<file path="src/rtl/arb_pkg.sv">
// Shared definitions for the 4-way arbiter and its requester: channel count,
// channel index type, arbiter policy encodings and a small grant-check helper.
package arb_pkg;

  localparam int NUM_REQ = 4;

  typedef logic [1:0] ch_t;

  typedef enum logic [2:0] {
    P0   = 3'd0,
    P1   = 3'd1,
    P2   = 3'd2,
    P3   = 3'd3,
    RR   = 3'd4,
    RAND = 3'd5
  } arb_type_e;

  typedef enum logic {
    CH_IDLE   = 1'b0,
    CH_ACTIVE = 1'b1
  } ch_state_e;

  // True when more than one grant line is asserted in the same cycle.
  function automatic logic multi_hot(input logic [NUM_REQ-1:0] v);
    logic [2:0] n;
    n = 3'd0;
    for (int i = 0; i < NUM_REQ; i++) begin
      n = n + 3'(v[i]);
    end
    return (n > 3'd1);
  endfunction

endpackage

</file>
<file path="src/rtl/arb_req_channel.sv">
// One requester channel: remaining-beat count, request generation, beat and
// completion pulses, and the starvation wait counter.
//
// state     | meaning
// ----------+------------------------------------------------------------
// CH_IDLE   | rem == 0; may load a new job, never requests
// CH_ACTIVE | rem > 0; requests, consumes one beat per grant
module arb_req_channel
  import arb_pkg::*;
#(
  parameter int LEN_W        = 8,
  parameter int STARVE_LIMIT = 16,
  parameter int WAIT_W       = 8
) (
  input  logic             clk,
  input  logic             rst_n,
  input  logic             load,
  input  logic [LEN_W-1:0] load_len,
  input  logic             gnt,
  output logic             req,
  output logic             busy,
  output logic             beat,
  output logic             cmpl,
  output logic             starve
);

  localparam logic [WAIT_W-1:0] STARVE_CNT = WAIT_W'(STARVE_LIMIT - 1);
  localparam logic [LEN_W-1:0]  LEN_ONE    = LEN_W'(1);

  ch_state_e         state;
  logic [LEN_W-1:0]  rem_q, rem_d;
  logic [WAIT_W-1:0] wait_cnt_q, wait_cnt_d;
  logic              beat_q, beat_d;
  logic              cmpl_q, cmpl_d;
  logic              starve_q, starve_d;

  always_ff @(posedge clk or negedge rst_n) begin
    if (!rst_n) begin
      rem_q      <= '0;
      wait_cnt_q <= '0;
      beat_q     <= 1'b0;
      cmpl_q     <= 1'b0;
      starve_q   <= 1'b0;
    end else begin
      rem_q      <= rem_d;
      wait_cnt_q <= wait_cnt_d;
      beat_q     <= beat_d;
      cmpl_q     <= cmpl_d;
      starve_q   <= starve_d;
    end
  end

  always_comb begin
    state      = (rem_q == '0) ? CH_IDLE : CH_ACTIVE;
    req        = 1'b0;
    rem_d      = rem_q;
    wait_cnt_d = wait_cnt_q;
    beat_d     = 1'b0;
    cmpl_d     = 1'b0;
    starve_d   = starve_q;

    case (state)
      CH_IDLE: begin
        if (load) rem_d = load_len;
      end
      CH_ACTIVE: begin
        // Drop the request when the last grant is already on the wire, so the
        // one-cycle grant latency never yields an extra beat.
        req = (rem_q > LEN_ONE) | ~gnt;
        if (gnt) begin
          rem_d  = rem_q - LEN_ONE;
          beat_d = 1'b1;
          cmpl_d = (rem_q == LEN_ONE);
        end
      end
      default: ;
    endcase

    if (req & ~gnt) begin
      if (wait_cnt_q == STARVE_CNT) starve_d = 1'b1;
      if (wait_cnt_q != '1) wait_cnt_d = wait_cnt_q + WAIT_W'(1);
    end else begin
      wait_cnt_d = '0;
    end
  end

  assign busy   = (state == CH_ACTIVE);
  assign beat   = beat_q;
  assign cmpl   = cmpl_q;
  assign starve = starve_q;

endmodule

</file>
<file path="src/rtl/arb_requester.sv">
// Four-channel length-tagged requester for the 4-way arbiter: job demux,
// per-channel request engines, and sticky grant-legality checks.
module arb_requester
  import arb_pkg::*;
#(
  parameter int LEN_W        = 8,
  parameter int STARVE_LIMIT = 16,
  parameter int WAIT_W       = 8
) (
  input  logic                 clk,
  input  logic                 rst_n,
  input  logic                 job_valid,
  input  logic [1:0]           job_ch,
  input  logic [LEN_W-1:0]     job_len,
  output logic                 job_ready,
  output logic [NUM_REQ-1:0]   req,
  input  logic [NUM_REQ-1:0]   gnt,
  output logic [NUM_REQ-1:0]   beat,
  output logic [NUM_REQ-1:0]   cmpl,
  output logic [NUM_REQ-1:0]   busy,
  output logic [NUM_REQ-1:0]   starve,
  output logic                 err_spurious,
  output logic                 err_onehot
);

  ch_t                job_sel;
  logic [NUM_REQ-1:0] load;
  logic               err_spurious_q, err_spurious_d;
  logic               err_onehot_q, err_onehot_d;

  assign job_sel = job_ch;

  always_comb begin
    job_ready = ~busy[job_sel];
    load      = '0;
    if (job_valid & job_ready) load[job_sel] = 1'b1;
    // A grant to an idle channel is flagged; the channel itself ignores it.
    err_spurious_d = err_spurious_q | (|(gnt & ~busy));
    err_onehot_d   = err_onehot_q | multi_hot(gnt);
  end

  always_ff @(posedge clk or negedge rst_n) begin
    if (!rst_n) begin
      err_spurious_q <= 1'b0;
      err_onehot_q   <= 1'b0;
    end else begin
      err_spurious_q <= err_spurious_d;
      err_onehot_q   <= err_onehot_d;
    end
  end

  assign err_spurious = err_spurious_q;
  assign err_onehot   = err_onehot_q;

  for (genvar i = 0; i < NUM_REQ; i++) begin : g_ch
    arb_req_channel #(
      .LEN_W        (LEN_W),
      .STARVE_LIMIT (STARVE_LIMIT),
      .WAIT_W       (WAIT_W)
    ) u_ch (
      .clk      (clk),
      .rst_n    (rst_n),
      .load     (load[i]),
      .load_len (job_len),
      .gnt      (gnt[i]),
      .req      (req[i]),
      .busy     (busy[i]),
      .beat     (beat[i]),
      .cmpl     (cmpl[i]),
      .starve   (starve[i])
    );
  end

endmodule

</file>
<file path="config.mk">
export PLATFORM = ihp-sg13g2
export DESIGN_NAME = arb_requester
export DESIGN_NICKNAME = d
export VERILOG_FILES = /design/src/rtl/arb_pkg.sv /design/src/rtl/arb_req_channel.sv /design/src/rtl/arb_requester.sv
export SDC_FILE = /design/constraint.sdc
export NUM_CORES = 1
export LEC_CHECK = 0
export ABC_AREA = 0
export BUFFER_PORTS_ARGS = -buffer_cell sg13g2_buf_2
export CORE_ASPECT_RATIO = 1.2
export CORE_MARGIN = 22
export CORE_UTILIZATION = 45
export DETAILED_ROUTE_END_ITERATION = 8
export GPL_ROUTABILITY_DRIVEN = 0
export PLACE_DENSITY = 0.67
export REMOVE_ABC_BUFFERS = 1
export SLEW_MARGIN = 20
export SYNTH_ARGS = -nofsm -noshare
export SYNTH_HDL_FRONTEND = slang
export SYNTH_HIERARCHICAL = 1
export SYNTH_SLANG_ARGS = --single-unit
</file>
<file path="constraint.sdc">
create_clock -name clk -period 3.07 [get_ports clk]
set_input_delay 0.7675 -clock clk [delete_from_list [all_inputs] [get_ports clk]]
set_output_delay 0.7675 -clock clk [all_outputs]
set_load 0.02 [all_outputs]
</file>
==> flow_summary.ini, run 1 <==
[timing]
min_period_ns = 2.34
post-route-period-util = 0.762
tns_ns = 0
tightest_slew_ns = 0.504
fin_worst_skew_ns = 0.00261
slew_headroom = 0.799
timing.hold.ws_ns = 0.276
slew_violations = 0
drv_fanout = 1
timing_hold_violations_final = 0
max_freq_mhz = 427
rsz0062_at_grt = no
setup_violations = 0

[drt]
wl_per_cell_um = 25.1
firstDrtPassIters = 4
drtIter0Drc = 187
wl_um = 13400
route.detailed.drc = 0
viasPerCell = 6.70
detail-route-antenna-nets = 0
vias = 3573

[critical_path]
critPathArrivalTime_ns = 1.57
critPathKind = flip-flop to output port
crit_path_max_fanout = 7
crit_path_end_kind = output port
cp.required_ns = 2.30
critPathLaunchType = flip-flop

[logic_synthesis]
yosys.area.top_type_share = 0.508
synth.avg_cell_area_um2 = 16.5
synth_compound_area_frac = 0.0992
synth_xor_area_frac = 0
synth_area_leaders = dfrbpq_1, mux2_1, nor2_1, a21oi_1, nand2_1
ys.flop_type = dfrbpq_1
synth-seq-cells = 78
synth.area.mux_share = 0.0630
synth_comb_area_leader = simple AND/OR/NAND/NOR gates
ys_warn_count = 7
ys_types = 25
yosys-top-cells-count = dfrbpq_1, nor2_1, nand2_1
synth_simple_gate_area_share = 0.310
synth_top_area_cell = dfrbpq_1
syn_inst = 455
ys_seq_area_frac = 0.508
syn_area_um2 = 7520
yosysMostFrequentCell = dfrbpq_1

[die]
placementRows = 37
pin_count = 40
core_region_area_um2 = 16400
taps = 0
die_h_um = 186
die_area_um2 = 30100
initial_core_util = 0.457
dieWidth_um = 162

[layout]
final_nets = 550
syn2layout_area_growth_pct = 16.7
post-route-util = 0.533
n_antenna_cell = 0
drive_gt1_frac = 0.131
num-fill-cells = 919
fin_area_um2 = 8770

[global_routing]
gr-usage-all-layers = 0.0632
antenna_found_initial = 0
overflow = 0
grt_pass1_vias = 3488
grt_pass1_wl_um = 21600
grt_max_degree = 17

[pwr]
peakVddDrop_v = 0.00369
cellPowerDensity_nw_per_um2 = 371
power_uw = 3250
leakage_uw = 0.530

[placed_design]
hpwlAfterDp_um = 10100
io_buffers = 39
postPlaceCellArea_um2 = 8010

[cts]
cts.clk_slew.worst_paths_ns = 0.03
hold_buffers = 0
clock_latency_ns = 0.29
cts_buffers = 17
cts-root-buf = buf_8
post-cts-setup-buffers = 0
cts_tree = done
clock_sinks = 78
clockBufferDepth = 2
cts_resized = 0
htree_num_levels = 4

[run_status]
violations = fanout limit
status = complete, but fails checks

[worst_hold_path]
holdCritPathClass = flip-flop to flip-flop

[job]
max_cap_viol_count = 0
layout make-up:
cell class / count / area (um^2) / share of cell area
Inverter: 20 / 109 / 0.0124
Clock inverter: 2 / 10.9 / 0.00124
Sequential cell: 78 / 3820 / 0.436
Multi-Input combinational cell: 353 / 3550 / 0.405
Timing Repair Buffer: 63 / 532 / 0.0606
Clock buffer: 17 / 749 / 0.0854
power by group:
part	switching (uW)	internal, uW
Clock	321	780
Combinational	186	188
Sequential	154	1620
Total	661	2590
placed cells by master, fill, tap and decap left out:
cell type  instances
a21o_1             8
a21oi_1           42
and2_1             9
and3_1             4
and4_1            12
buf_1             22
buf_16            16
buf_2             41
buf_8              1
dfrbpq_1          78
inv_1             22
mux2_1            24
mux4_1             1
nand2_1           49
nand2_2            4
nand2b_1          12
nand3_1            8
nand3b_1           8
nand4_1            9
nor2_1            56
nor2b_1           12
nor3_1            33
nor4_1            16
nor4_2             4
o21ai_1           29
or2_1              5
or4_1              4
or4_2              4
final timing paths:
check                                       from                    endpoint  slack (ns)  cells after the start
max                        g_ch[1].u_ch/rem_q[0]                   job_ready        0.73                      5
min                          g_ch[2].u_ch/starve         g_ch[2].u_ch/starve        0.28                      2
max reg2reg                g_ch[1].u_ch/rem_q[0]       g_ch[1].u_ch/rem_q[6]        1.11                      6
min reg2reg                  g_ch[2].u_ch/starve         g_ch[2].u_ch/starve        0.28                      2
max in group asynchronous                  rst_n  g_ch[2].u_ch/wait_cnt_q[4]        1.66                      4
min in group asynchronous                  rst_n       g_ch[3].u_ch/rem_q[2]        0.71                      1
critical path, cell delays in order (launching register included):
cell and delay, ns:
dfrbpq_1 0.23, nor4_1 0.36, nand2_1 0.31, mux4_1 0.26
inv_1 0.03, buf_2 0.09
logic make-up (layout without fill, tap and decap cells):
| kind of cell | after synthesis | count (layout) |
|---|---|---|
| flops | 78 | 78 |
| compound gates | 79 | 79 |
| mux | 25 | 25 |
| simple gates | 249 | 249 |
| buf+inv | 24 | 102 |
metrics by stage:
step | worst slack [ns] | instances
finish | 0.730 | 533
global route | 0.604 | 533
CTS | 0.709 | 533
detailed placement | 1.06 | 514
global placement | 1.10 | 514
floorplan | 1.20 | 451
state kept, by name (all words and copies together) (netlist names):
| register | flops |
|---|---|
| err_onehot | 1 |
| g_ch.u_ch/beat | 4 |
| g_ch.u_ch/starve | 4 |
| g_ch.u_ch/rem_q | 32 |
| err_spurious | 1 |
| g_ch.u_ch/cmpl | 4 |
| g_ch.u_ch/wait_cnt_q | 32 |
per-layer routing:
| layer | track usage | wire length, um | up-vias |
|---|---|---|---|
| Metal5 | 0 | 0 | - |
| Metal4 | 0 | 452 | 0 |
| Metal3 | 0.0969 | 5900 | 90 |
| Metal2 | 0.164 | 7000 | 1635 |
| Metal1 | - | - | 1848 |
Power figures use the tool's default switching activity.
==> inputs of run 2 (changes only) <==
==> constraint.sdc (replaced) <==
create_clock -name clk -period 2.35 [get_ports clk]
set_input_delay 0.5875 -clock clk [delete_from_list [all_inputs] [get_ports clk]]
set_output_delay 0.5875 -clock clk [all_outputs]
set_load 0.02 [all_outputs]
==> run 2 against run 1 <==
Effect of this change:
- the flow still finishes with violations (fanout limit)
- power grew 31%
- register-to-register slack worse by 0.61 ns
- worst setup slack worse by 0.50 ns
- cell count rose by 0.38%
- flip-flop and latch count did not move
- clock power is 32% higher
- hold slack is essentially flat
- routed wire length grew 1.1%
- largest cell class unchanged
- largest power group unchanged
- highest routed layer unchanged
==> flow_summary.ini, run 2 (synthesis gave the netlist of run 1 again) <==
[run_status]
status = complete, but fails checks
violations = fanout limit

[drt]
route.detailed.drc = 0
wl_metal2_um = 7020
highest_layer = Metal4
viasPerCell = 6.64
wl_um = 13500
firstDrtPassIters = 4
vias = 3555
detail-route-antenna-nets = 0
wl_per_cell_um = 25.2
metal4_wirelength_um = 526
drtIter0Drc = 231
wl_metal3_um = 5950

[cts]
hold_buffers = 0
cts-root-buf = buf_8
cts_resized = 0
clock_sinks = 78
clockBufferDepth = 2
cts_tree = done
post-cts-setup-buffers = 0
cts.clk_slew.worst_paths_ns = 0.03
cts_buffers = 17
htree_num_levels = 4
clock_latency_ns = 0.30

[critical_path]
rrSetupSlack_ns = 0.50
crit_chain = nor4_1 -> nand2_1 -> mux4_1 -> inv_1 -> buf_2
cp.required_ns = 1.76
critPathLaunchType = flip-flop
crit_path_max_fanout = 7
rr_endpoint = g_ch[1].u_ch/rem_q[6]
crit_path_max_incr_delay_ns = 0.34
critPathArrivalTime_ns = 1.53
critPathSlowestCell = nor4_1
r2r_start = g_ch[1].u_ch/rem_q[0]
critPathKind = flip-flop to output port
rr_worst_depth = 6
crit_path_end_kind = output port

[placed_design]
io_buffers = 39
postPlaceCellArea_um2 = 8030
hpwlAfterDp_um = 10300

[timing]
timing.hold.ws_ns = 0.276
min_period_ns = 2.12
rsz0062_at_grt = no
setup_violations = 0
tns_ns = 0
timing_hold_violations_final = 0
tightest_slew_ns = 0.498
post-route-period-util = 0.902
max_freq_mhz = 472
slew_headroom = 0.801
fin_worst_skew_ns = 0.0167
slew_violations = 0
drv_fanout = 1

[layout]
regArea_um2 = 3820
drive_gt1_frac = 0.133
final_nets = 552
multi_input_area_um2 = 3550
final_common_cell = dfrbpq_1
fin_area_um2 = 8790
num-fill-cells = 938
n_antenna_cell = 0
syn2layout_area_growth_pct = 16.9
largest_registers = g_ch.u_ch/rem_q x32, g_ch.u_ch/wait_cnt_q x32
final_cell_mix = dfrbpq_1, nor2_1, nand2_1

[global_routing]
grt_pass1_vias = 3552
antenna_found_initial = 0
grt_pass1_wl_um = 22100
gr-usage-all-layers = 0.0637
overflow = 0
grt_max_degree = 17

[job]
max_cap_viol_count = 0

[worst_hold_path]
hp-start = g_ch[1].u_ch/starve
min_delay_worst_endpoint = g_ch[1].u_ch/starve
holdPathStages = 2
holdCritPathClass = flip-flop to flip-flop

[die]
placementRows = 37
core_region_area_um2 = 16400
taps = 0
dieWidth_um = 162
die_area_um2 = 30100
initial_core_util = 0.457
die_h_um = 186
pin_count = 40

[pwr]
cellPowerDensity_nw_per_um2 = 485
leakage_uw = 0.525
peakVddDrop_v = 0.0113
==> run 2: cell count changes in the layout (fill, tap and decap cells not counted) <==
cell,delta
buf_2,+1
buf_1,+1
==> run 2: worst max path at each step <==
stage                                       end                   from  cells past startpoint
after floorplan                       job_ready  g_ch[1].u_ch/rem_q[5]                      4
after global placement    g_ch[2].u_ch/rem_q[6]  g_ch[2].u_ch/rem_q[0]                      7
after detailed placement  g_ch[1].u_ch/rem_q[6]  g_ch[1].u_ch/rem_q[0]                      6
after CTS                             job_ready  g_ch[1].u_ch/rem_q[0]                      5
after global routing                  job_ready  g_ch[1].u_ch/rem_q[0]                      5
final                                 job_ready  g_ch[1].u_ch/rem_q[0]                      5
==> run 2: where the power goes <==
group	internal, uW	total, uW	switching [uW]
clock	1020	1450	425
combinational	249	496	246
sequential	2120	2320	204
total	3390	4260	875
==> run 2: per-layer routing <==
layer,track usage,vias up
Metal4,0.00169,0
Metal5,0,-
Metal2,0.165,1616
Metal1,-,1855
Metal3,0.0967,84
==> run 2: cell type report <==
class                      count  share of cell area
inverter                      20              0.0124
sequential                    78               0.435
clock inverter                 2             0.00124
timing repair buffer          65              0.0623
clock buffer                  17              0.0853
multi-input combinational    353               0.404
==> run 2: through the flow <==
stage                      util  power (uW)  cells  worst slack, ns
after floorplan               -        2640    451            0.656
after global placement    0.488        2800    516            0.600
after detailed placement  0.488        2820    516            0.496
after CTS                 0.534        4280    535            0.200
after global routing      0.534        4410    535           0.0709
final                     0.534        4260    535            0.231
==> run 2: critical path: cells and delay by family (launching register included) <==
kind          cells  cell delay (ns)
simple gates      2             0.62
flops             1             0.23
buf+inv           2             0.14
mux               1             0.26
